**config.mk**
```make
export PLATFORM = ihp-sg13g2
export DESIGN_NAME = alu_sequencer
export DESIGN_NICKNAME = d
export VERILOG_FILES = /design/src/rtl/alu_sequencer.sv
export SDC_FILE = /design/constraint.sdc
export NUM_CORES = 1
export LEC_CHECK = 0
export BUFFER_PORTS_ARGS = -buffer_cell sg13g2_buf_2
export CORE_MARGIN = 20
export CORE_UTILIZATION = 25
export CTS_CLUSTER_DIAMETER = 100
export DETAILED_ROUTE_END_ITERATION = 16
export PLACE_DENSITY = 0.45
export SYNTH_ARGS = -nofsm -noshare
export SYNTH_HDL_FRONTEND = slang
export SYNTH_SLANG_ARGS = --single-unit
```
**constraint.sdc**
```tcl
create_clock -name clk -period 1.35 [get_ports clk]
set_input_delay 0.27 -clock clk [delete_from_list [all_inputs] [get_ports clk]]
set_output_delay 0.27 -clock clk [all_outputs]
set_load 0.1 [all_outputs]
```
**src/rtl/alu_sequencer.sv**
```systemverilog
// Issue/writeback controller for a combinational ALU: a 4-entry register file,
// an instruction handshake, and a response handshake that carries the result and flags.
module alu_sequencer #(
    parameter int unsigned WIDTH = 4
) (
    input  logic             clk,
    input  logic             rst_n,
    input  logic             instr_valid,
    output logic             instr_ready,
    input  logic [3:0]       instr_op,
    input  logic [1:0]       instr_rd,
    input  logic [1:0]       instr_rs,
    input  logic [1:0]       instr_rt,
    input  logic [WIDTH-1:0] instr_imm,
    output logic [WIDTH-1:0] alu_a,
    output logic [WIDTH-1:0] alu_b,
    output logic [2:0]       alu_op,
    input  logic [WIDTH-1:0] alu_result,
    input  logic             alu_zero,
    input  logic             alu_carry,
    output logic             rsp_valid,
    input  logic             rsp_ready,
    output logic [WIDTH-1:0] rsp_data,
    output logic             rsp_zero,
    output logic             rsp_carry,
    input  logic [1:0]       dbg_sel,
    output logic [WIDTH-1:0] dbg_data
);

    localparam int unsigned NREG = 4;

    typedef enum logic [1:0] {
        IDLE = 2'd0,
        EXEC = 2'd1,
        RESP = 2'd2
    } state_t;

    state_t           state;
    logic [WIDTH-1:0] rf [NREG];
    logic [1:0]       rd_q;
    logic             loadi_q;
    logic [WIDTH-1:0] imm_q;

    assign dbg_data = rf[dbg_sel];

    // Operands are read at acceptance; LOADI leaves the ALU inputs untouched
    // since its result never depends on the ALU.
    always_ff @(posedge clk or negedge rst_n) begin
        if (!rst_n) begin
            state       <= IDLE;
            instr_ready <= 1'b1;
            rsp_valid   <= 1'b0;
            alu_a       <= '0;
            alu_b       <= '0;
            alu_op      <= '0;
            rsp_data    <= '0;
            rsp_zero    <= 1'b0;
            rsp_carry   <= 1'b0;
            rd_q        <= '0;
            loadi_q     <= 1'b0;
            imm_q       <= '0;
            for (int i = 0; i < NREG; i++) begin
                rf[i] <= '0;
            end
        end else begin
            case (state)
                IDLE: begin
                    if (instr_valid) begin
                        rd_q        <= instr_rd;
                        loadi_q     <= instr_op[3];
                        imm_q       <= instr_imm;
                        if (!instr_op[3]) begin
                            alu_a  <= rf[instr_rs];
                            alu_b  <= rf[instr_rt];
                            alu_op <= instr_op[2:0];
                        end
                        instr_ready <= 1'b0;
                        state       <= EXEC;
                    end
                end
                EXEC: begin
                    if (loadi_q) begin
                        rf[rd_q]  <= imm_q;
                        rsp_data  <= imm_q;
                        rsp_zero  <= (imm_q == '0);
                        rsp_carry <= 1'b0;
                    end else begin
                        rf[rd_q]  <= alu_result;
                        rsp_data  <= alu_result;
                        rsp_zero  <= alu_zero;
                        rsp_carry <= alu_carry;
                    end
                    rsp_valid <= 1'b1;
                    state     <= RESP;
                end
                RESP: begin
                    if (rsp_ready) begin
                        rsp_valid   <= 1'b0;
                        instr_ready <= 1'b1;
                        state       <= IDLE;
                    end
                end
                default: begin
                    rsp_valid   <= 1'b0;
                    instr_ready <= 1'b1;
                    state       <= IDLE;
                end
            endcase
        end
    end

endmodule

```
* Word level (Yosys, flattened, before mapping)
Index checks and enable logic that the tools add are counted.
** Storage, ports and cells
- Register bits :: 44
- Output and inout bits :: 23
- Word-level logic and storage cells :: 65
** Operators by class
- Magnitude comparators :: 5
- Equality and inequality tests :: 4
- Mux-type cells :: 25
- Bitwise gates (word level) :: 7
- Reductions and logical operators :: 8
** Operators by type and width (number)
- bitwise mux 16 bit :: 2
- 2-to-1 mux 4 bit :: 8
- binary-select mux 4 bit (select 2 bit) :: 3
- 2-to-1 mux 16 bit :: 1
- >= comparator 3 bit (second input constant) :: 4
- NOT 2 -> 3 bit :: 4
- demux 4 bit (select 2 bit) :: 1
- case mux 1 bit (3 select lines) :: 2
- case mux 2 bit (3 select lines) :: 1
- AND reduction 2 bit :: 3
- AND reduction 3 bit :: 2
- 2-to-1 mux 1 bit :: 5
- logical NOT 4 bit :: 1
- 2-to-1 mux 2 bit :: 2
- inequality test 2 bit (second input constant) :: 2
- less-than comparator 3 x 1 -> 1 bit (second input constant) :: 1
- NOT 1 bit :: 3
- equality test 2 x 1 -> 1 bit (second input constant) :: 1
- equality test 2 bit (second input constant) :: 1
- logical NOT 2 bit :: 1
- logical AND 1 bit :: 1

* Logic depth before layout (Yosys ltp)
Gate-level depths: netlist of run 1.
- Depth after elaboration :: 7
- Depth in mapped cells :: 4
- Mapped depth without buffers :: 3

* Least setup slack after synthesis of run 1
No wires, ideal clock.
- Kind :: input to output
- Start point :: input port dbg_sel[0]
- End point :: output port dbg_data[0]
- Arrival time :: 0.940 ns
- Data required time :: 1.080 ns
- Path slack :: 0.140 ns
- Stages on the path :: 2
- Buffers on the path :: 1
- Cell sequence :: buf_1 > mux4_1
** Between the ends
- Word-level cells in the longest chain between the ends :: 4
** RTL lines
- start: declaration :: RTL line 26 : input logic [1:0] dbg_sel,
- NOT 2 -> 3 bit (implied by the code) :: RTL line 44 : assign dbg_data = rf[dbg_sel];
- binary-select mux 4 bit (select 2 bit) :: RTL line 44
- 2-to-1 mux 4 bit (implied by the code) (2 in series) :: RTL line 44
- end: declaration :: RTL line 27 : output logic [WIDTH-1:0] dbg_data
Every way passes these cells. The select of a mux whose other input is x is not followed.

* Worst setup path after layout of run 1
- Start point :: register rf[11] in the netlist's numbering
- End point :: output port dbg_data[3]
** Between the ends
- Word-level cells in the longest chain between the ends :: 3
** RTL lines
- start: declaration :: RTL line 39 : logic [WIDTH-1:0] rf [NREG];
- start signal: indexed assignment :: RTL line 83 : rf[rd_q] <= imm_q;
- start signal: indexed assignment :: RTL line 88 : rf[rd_q] <= alu_result;
- binary-select mux 4 bit (select 2 bit) :: RTL line 44
- 2-to-1 mux 4 bit (implied by the code) (2 in series) :: RTL line 44
Every way passes these cells. The select of a mux whose other input is x is not followed.

==> out/metrics.cfg, run 1 <==
[global_route]
antenna_found_initial=0
overflow=0
grt_max_degree=9
first_global_vias=1433
track_usage_pct=3.68
grt_pass1_wl_mm=10.2

[drt]
route.detailed.drc=0
ant_nets=0
wirelength_mm=6.95
dr.pass1.iters=4
vias_per_cell=6.37
metal2Wirelength_mm=3.03
routed-wl-metal4_um=17
vias=1254
routedWlPerCell_um=35.3
dr.first_iter.drc_count=39
wl_metal3_mm=3.90

[yosys]
synth_comb_area_leader=multiplexers
ys_seq_area_share_pct=57.8
synth_mux_area_share_pct=32.9
synth_compound_area_share_pct=1.56
syn_area_um2=3730
yosys.area_share.simple_pct=4.67
synth-xor-area-share_pct=0
syn_area_per_cell_um2=28.2
synth.distinct_cells=22
syn_nets=158
ys_warn_count=1
ys_ff_latch=44
synth_cells=132

[timing]
finalClockSkew_ns=0.00462
drv_slew=0
maxSlewHeadroom_pct=89.9
finalHoldViolCount=0
rsz0062_at_grt=no
drv_fanout=0
period_needed_ns=1.15
period_share_pct=85.3
max_freq_mhz=869
setup_violations=0
tns_ns=0
tightest_slew_ns=0.253

[clock_network]
root_buffer=buf_4
clk_latency_ns=0.23
cts_tree=done
post_cts_resized=0
h-tree-depth=3
cts_buffer_depth=2
cts.sinks=44
postCtsSetupRepairBufs=0
cts_buffers=9
hold_buffers=0
cts.reportedPaths.clkPinSlew_ns=0.04

[setup_path]
startpoint_type=register
worstSetupEndpointType=output pin
reg2reg_depth=3
worstPathArrival_ns=0.88
required_ns=1.08
cp_max_fo=4
rr_startpoint=state[0]$_DFFE_PN0P_
r2r_end=alu_b[1]$_DFFE_PN0P_
rrSetupSlack_ns=0.36
path_class=register to output pin

[hold_path]
holdPathEnd=rsp_carry$_DFFE_PN0P_
holdPathStages=3
worstHoldStart=alu_carry
hold_path_class=input port to register

[die]
die_w_um=162
coreArea_um2=14300
nWellTaps=0
die_y_um=162
initial_core_util_pct=26.1
die_area_um2=26300
fp-row-count=31
io_pins=49

[run]
cap_violations=0

[final_layout]
layout_common_cells=buf_2, dfrbpq_1, mux2_1, mux4_1
finalNetCount=221
drive_gt1_share_pct=36.0
mostFrequentLayoutCell=buf_2
final_cells=197
syn2layout_area_growth_pct=16.0
num_antenna_cells=0

[power]
power_density_nw_per_um2=1380
p_leak_nw=642
peakVddDrop_uv=7750

[place]
gp_congestion=0.538
dp_cells=184
dp_hpwl_mm=5.60
portBuffers=48

[run_status]
outcome=completed

==> Yosys cell counts <==
library cell / n / area share, %
nor3_1: 1 / 0.24
nor2b_1: 1 / 0.24
mux2_2: 4 / 2.1
nor2_1: 1 / 0.19
inv_1: 5 / 0.73
nand2_1: 4 / 0.78
buf_4: 1 / 0.39
nand2b_1: 1 / 0.24
mux4_1: 12 / 12
mux2_1: 38 / 19
o21ai_1: 4 / 0.97
nor4_2: 1 / 0.58
buf_1: 4 / 0.78
dfrbpq_1: 44 / 58
or3_2: 1 / 0.39
nor4_1: 1 / 0.29
buf_2: 2 / 0.49
buf_8: 1 / 0.63
a21oi_1: 1 / 0.24
nor3_2: 3 / 1.3
a21o_1: 1 / 0.34
nand2b_2: 1 / 0.39
==> routing by layer <==
| layer | GRT usage, % | part of all wire, % | vias up |
|---|---|---|---|
| Metal3 | 7.38 | 56 | 11 |
| Metal5 | 0 | 0 | - |
| Metal1 | - | - | 663 |
| Metal2 | 7.26 | 44 | 580 |
| Metal4 | 0 | 0.24 | 0 |
==> layout make-up <==
type                    instances  area (um2)
fillers                       950        9960
flip-flops and latches         44        2160
clock inverters                 4        21.8
inverters                       5        27.2
multi-input cells              75        1460
clock buffers                   9         131
repair buffers                 60         530
==> flip-flops by register name (all words and copies together), names as in the netlist <==
register and count:
alu_a 4, alu_b 4, alu_op 3, imm_q 4, instr_ready 1, loadi_q 1, rd_q 2, rf 16
rsp_carry 1, rsp_data 4, rsp_valid 1, rsp_zero 1, state 2
==> worst max-delay path, cell delays in order, from the launching register on <==
cell and delay (ns):
dfrbpq_1 0.22, mux4_1 0.20, buf_2 0.23
==> worst max-delay path by stage <==
stage          slack [ns]          end          startpoint
2_1_floorplan        0.14  dbg_data[0]          dbg_sel[0]
3_3_place_gp         0.22  dbg_data[3]          dbg_sel[0]
3_5_place_dp         0.21  dbg_data[3]          dbg_sel[0]
4_1_cts              0.19  dbg_data[3]   rf[3]$_DFFE_PN0P_
5_1_grt              0.14  dbg_data[0]   rf[0]$_DFFE_PN0P_
6_report             0.20  dbg_data[3]  rf[11]$_DFFE_PN0P_
==> cell families (layout without fill, tap and decap cells) <==
logic type	Yosys count	after routing
mux	54	54
flops	44	44
buf+inv	13	78
simple gates	15	15
compound gates	6	6
==> stage by stage <==
| stage | total power [mW] | util [%] | setup slack, ns | instance area, um2 | hold WS [ns] |
|---|---|---|---|---|---|
| 4_1_cts | 6.01 | 30.3 | 0.187 | 4320 | 0.207 |
| 5_1_grt | 6.19 | 30.3 | 0.143 | 4320 | 0.200 |
| 6_report | 5.95 | 30.3 | 0.199 | 4320 | 0.218 |
| 3_3_place_gp | 5.42 | 29.2 | 0.215 | 4170 | 0.277 |
| 3_5_place_dp | 5.46 | 29.2 | 0.209 | 4170 | 0.284 |
| 2_1_floorplan | 4.92 | - | 0.140 | 3730 | 0.292 |
==> power by group <==
part | internal [mW] | switching (mW)
logic | 0.842 | 1.58
registers | 2.64 | 0.339
clock network | 0.254 | 0.293
total | 3.74 | 2.21
Note: power is estimated with default switching activity, not from simulation.
==> run 2: changes to the inputs <==
ABC_AREA = 1   (was not set)
PLACE_DENSITY = 0.44   (was 0.45)
==> run 2 against run 1 <==
Effect of this change: die area increased by 6.9%; critical path type unchanged; via count grew 54%; critical endpoint is now dbg_data[2]; area after synthesis is 9.3% higher.
==> out/metrics.cfg, run 2 <==
[run_status]
outcome=completed

[final_layout]
largest_register=rf
largest_register_ffs=16
drive_gt1_share_pct=19.1
finalNetCount=375
syn2layout_area_growth_pct=16.7
layout_common_cells=nand2_1, buf_2, dfrbpq_1, inv_1, o21ai_1
fillers=1118
mostFrequentLayoutCell=nand2_1
num_antenna_cells=0

[global_route]
grt_pass1_wl_mm=13.9
grt_max_degree=9
overflow=0
antenna_found_initial=0
track_usage_pct=4.53
first_global_vias=2084

[setup_path]
required_ns=1.08
crit_cells=3
worstPathArrival_ns=0.87
slowest_delay_ns=0.24
crit_buf_inv=1
cp_max_fo=4
startpoint_type=register
path_class=register to output pin
worstSetupEndpointType=output pin
reg2reg_depth=5
path_cells=nand2_1 > a22oi_1 > buf_2
cp_slowest_cell=dfrbpq_1
rrSetupSlack_ns=0.35
crit_family=flip-flops

[die]
fp-row-count=33
die_area_um2=28100
die_w_um=168
coreArea_um2=15900
initial_core_util_pct=25.7
nWellTaps=0
io_pins=49
die_y_um=168

[yosys]
synth.top_cell.area_share_pct=52.9
ys_ff_latch=44
synth_cells=281
yosys.area.top_type=dfrbpq_1
synth_common_cells=nand2_1, dfrbpq_1, inv_1
syn_nets=307
synth.most_common_cell=nand2_1
synth.distinct_cells=19
syn_area_um2=4070
ys_warn_count=1
synth_ff_type=dfrbpq_1
synth.area.top_cells=dfrbpq_1, nand2_1, inv_1
syn_area_per_cell_um2=14.5
ys_seq_area_share_pct=52.9

[power]
power_frac_seq_pct=49.3
peakVddDrop_uv=30000
switchingPower_mw=2.37
p_int_mw=3.50
switching_share_pct=40.4
power_density_nw_per_um2=1240
pwr-share-clk_pct=9.5
p_leak_nw=705
combPwrFrac_pct=41.2

[clock_network]
h-tree-depth=3
post_cts_resized=0
cts_tree=done
clk_latency_ns=0.23
postCtsSetupRepairBufs=0
hold_buffers=0
cts.reportedPaths.clkPinSlew_ns=0.05
cts.sinks=44
cts_buffers=9
root_buffer=buf_4
cts_buffer_depth=2

[timing]
setup_violations=0
period_share_pct=84.6
finalClockSkew_ns=0.00679
drv_fanout=0
max_freq_mhz=876
tns_ns=0
drv_slew=0
whs_ns=0.201
finalHoldViolCount=0
rsz0062_at_grt=no
maxSlewHeadroom_pct=87.9
period_needed_ns=1.14
tightest_slew_ns=0.304

[drt]
route.detailed.drc=0
vias_per_cell=5.49
wirelength_mm=8.91
routedWlPerCell_um=25.4
vias=1928
dr.pass1.iters=4
dr.first_iter.drc_count=118
ant_nets=0

[hold_path]
holdPathStages=3
hold_path_class=input port to register

[place]
gp_congestion=0.502
portBuffers=48
dp_hpwl_mm=6.99

[run]
cap_violations=0

run 2: cell types whose count changed after synthesis, sizes merged, moves of 6 or more:
cell   delta
nand3    +11
nor2     +17
mux2     -36
o21ai    +17
inv      +36
a21oi    +16
a22oi     +6
nor2b     +7
mux4     -12
nand2    +93
run 2: worst paths after layout:
kind                                      start                     to
setup / recovery              rf[6]$_DFFE_PN0P_            dbg_data[2]
hold / removal                      instr_op[2]  alu_op[2]$_DFFE_PN0P_
setup reg to reg            loadi_q$_DFFE_PN0P_      rf[8]$_DFFE_PN0P_
hold reg to reg            alu_b[0]$_DFFE_PN0P_   alu_b[0]$_DFFE_PN0P_
max in group asynchronous                 rst_n     rf[14]$_DFFE_PN0P_
min in group asynchronous                 rst_n    loadi_q$_DFFE_PN0P_
run 2: area by class of cell:
class                           instances  area [um2]  area share [%]
Multi-Input combinational cell        190        1620            34.2
Timing Repair Buffer                   63         590            12.4
Inverter                               41         230            4.85
Clock inverter                          4        21.8           0.458
Clock buffer                            9         131            2.75
Sequential cell                        44        2160            45.4
run 2: power by group through the flow:
stage | combinational, mW | sequential, mW | clock, mW
4_1_cts | 2.47 | 2.91 | 0.580
6_report | 2.42 | 2.90 | 0.559
5_1_grt | 2.63 | 2.96 | 0.625
3_5_place_dp | 2.46 | 2.94 | 0
3_3_place_gp | 2.47 | 2.94 | 0
2_1_floorplan | 0.993 | 3.71 | 0
run 2: layer usage:
metal | vias up | routed length, um | GRT usage, %
Metal3 | 13 | 4330 | 7.92
Metal2 | 857 | 4510 | 10.5
Metal5 | - | 0 | 0
Metal4 | 0 | 62 | 0
Metal1 | 1058 | - | -
run 2: kinds of logic (layout without fill, tap and decap cells):
logic type             after synthesis  count (layout)  synth area share [%]
AOI/OAI and AO/OA                   44              44                  10.1
buffers and inverters               47             117                  7.18
DFF                                 44              44                  52.9
muxes                                6               6                  2.67
and+or+nand+nor                    140             140                  27.1
run 2: per-stage QoR:
step	std cells	utilization [%]	worst slack (ns)	area (um2)	total power, mW
6_report	351	29.9	0.208	4750	5.87
5_1_grt	351	29.9	0.131	4750	6.22
4_1_cts	351	29.9	0.173	4750	5.96
3_5_place_dp	338	29.0	0.266	4600	5.40
3_3_place_gp	338	29.0	0.271	4600	5.40
2_1_floorplan	281	-	0.0126	4080	4.71
run 2: tightest hold or removal path: stages:
cell and delay [ns]:
buf_2 0.06, nand2_1 0.03, o21ai_1 0.04
==> run 3: changes to the inputs <==
PLACE_DENSITY = 0.46   (was 0.44)
clock period = 1 ns   (was 1.35 ns; I/O delays follow)
==> run 3 against run 2 <==
Effect of this change: final area rose by 10%; sequential share of layout area fell by 3.8 points; clock skew fell by 0.0014 ns; critical path depth rose by 3; die area did not move; global-route usage rose by 0.053 points; the flow now finishes with violations (setup timing); critical path type is now input port to output pin; worst hold slack got worse by 0.069 ns; via count rose by 2.1%.
==> out/metrics.cfg, run 3 (same netlist as run 2, synthesis figures left out) <==
[place]
place_area_um2=4970
dp_cells=348
portBuffers=48
place_ws_ns=-0.0782
gp_congestion=0.518
dp_hpwl_mm=7.06

[timing]
rsz0062_at_grt=yes
finalClockSkew_ns=0.00539
tightest_slew_ns=0.276
maxSlewHeadroom_pct=89.0
finalHoldViolCount=0
drv_fanout=0
period_share_pct=103
setup_violations=4
max_freq_mhz=972
period_needed_ns=1.03
drv_slew=0
setup_ws_ns=-0.0289

[drt]
dr.first_iter.drc_count=67
vias=1969
routedWlPerCell_um=25.1
wirelength_mm=9.19
vias_per_cell=5.38
ant_nets=0
route.detailed.drc=0
dr.pass1.iters=4

[power]
peakVddDrop_uv=24800
p_leak_nw=690
power_density_nw_per_um2=1610

[run_status]
outcome=finished, violations left
violations=setup timing

[global_route]
first_global_vias=2106
antenna_found_initial=0
overflow=0
grt_max_degree=9
track_usage_pct=4.58
grt_pass1_wl_mm=13.9

[final_layout]
drive_gt1_share_pct=30.1
num_antenna_cells=0
mostFrequentLayoutCell=nand2_1
layout_common_cells=nand2_1, buf_2, inv_1, dfrbpq_1, o21ai_1
final_cells=366
largest_register=rf
largest_register_ffs=16
design_area_um2=5230
finalNetCount=390
syn2layout_area_growth_pct=28.4

[clock_network]
cts_buffers=9
cts_buffer_depth=2
cts.sinks=44
root_buffer=buf_4
hold_buffers=0
cts.reportedPaths.clkPinSlew_ns=0.05
h-tree-depth=3
clk_latency_ns=0.23
cts_tree=done

[die]
coreArea_um2=15900
nWellTaps=0
die_area_um2=28100
die_y_um=168
initial_core_util_pct=25.7
io_pins=49
fp-row-count=33
die_w_um=168

[setup_path]
worstPathArrival_ns=0.83
startpoint_type=input port
required_ns=0.80
path_cells=buf_2 > buf_8 > inv_16 > nand2_2 > a22oi_1 > buf_16
slowest_delay_ns=0.18
worstSetupEndpointType=output pin
crit_family=buffers and inverters
cp_slowest_cell=a22oi_1
crit_buf_inv=4
cp_max_fo=8
path_class=input port to output pin

[run]
cap_violations=0

[hold_path]
hold_path_class=input port to register

run 3: cell count changes in the layout (fill, tap and decap cells not counted), sizes merged:
cell | previous run | this run
buf | 72 | 87
run 3: what timing repair did:
item / CTS / global route
pin swaps: 6 / 6
endpoints found under the setup margin: 9 / 21
resized for setup: 12 / 11
setup buffers: 5 / 0
run 3: cell type report:
| class | count | area, um2 |
|---|---|---|
| Clock buffer | 9 | 131 |
| Clock inverter | 4 | 21.8 |
| Fill cell | 1069 | 10600 |
| Inverter | 41 | 256 |
| Multi-Input combinational cell | 190 | 1700 |
| Sequential cell | 44 | 2170 |
| Timing Repair Buffer | 78 | 951 |
run 3: metrics by stage:
| stage | utilization (%) | hold slack (ns) | setup TNS [ns] | power, mW |
|---|---|---|---|---|
| 2_1_floorplan | - | 0.266 | -0.650 | 6.39 |
| 3_3_place_gp | 31.3 | 0.282 | 0 | 7.61 |
| 3_5_place_dp | 31.3 | 0.284 | -0.289 | 7.61 |
| 4_1_cts | 32.7 | 0.117 | -0.172 | 8.48 |
| 5_1_grt | 33.0 | 0.0965 | -0.345 | 8.88 |
| 6_report | 33.0 | 0.131 | -0.0766 | 8.41 |
run 3: final timing paths:
check	from	endpoint	cells past startpoint	slack, ns
worst max-delay path	dbg_sel[0]	dbg_data[2]	6	-0.03
worst min-delay path	instr_op[2]	alu_op[2]$_DFFE_PN0P_	3	0.13
worst max register to register	state[0]$_DFFE_PN0P_	alu_op[0]$_DFFE_PN0P_	7	0.11
worst min register to register	alu_b[1]$_DFFE_PN0P_	alu_b[1]$_DFFE_PN0P_	2	0.29
max in group asynchronous	rst_n	alu_b[1]$_DFFE_PN0P_	2	0.54
min in group asynchronous	rst_n	alu_op[0]$_DFFE_PN0P_	1	0.17
run 3: tightest hold or removal path, stage by stage:
cell and delay (ns):
buf_2 0.06, nand2_1 0.03, o21ai_1 0.04
run 3: power breakdown:
part,internal (mW),switching (mW)
clock network,0.343,0.418
logic,1.14,2.57
registers,3.59,0.348
total,5.08,3.34
run 3: per-layer routing:
layer	wire, um	up-vias	GRT usage, %
Metal2	4560	852	10.7
Metal3	4500	28	7.90
Metal1	-	1087	-
Metal5	0	-	0
Metal4	132	2	0
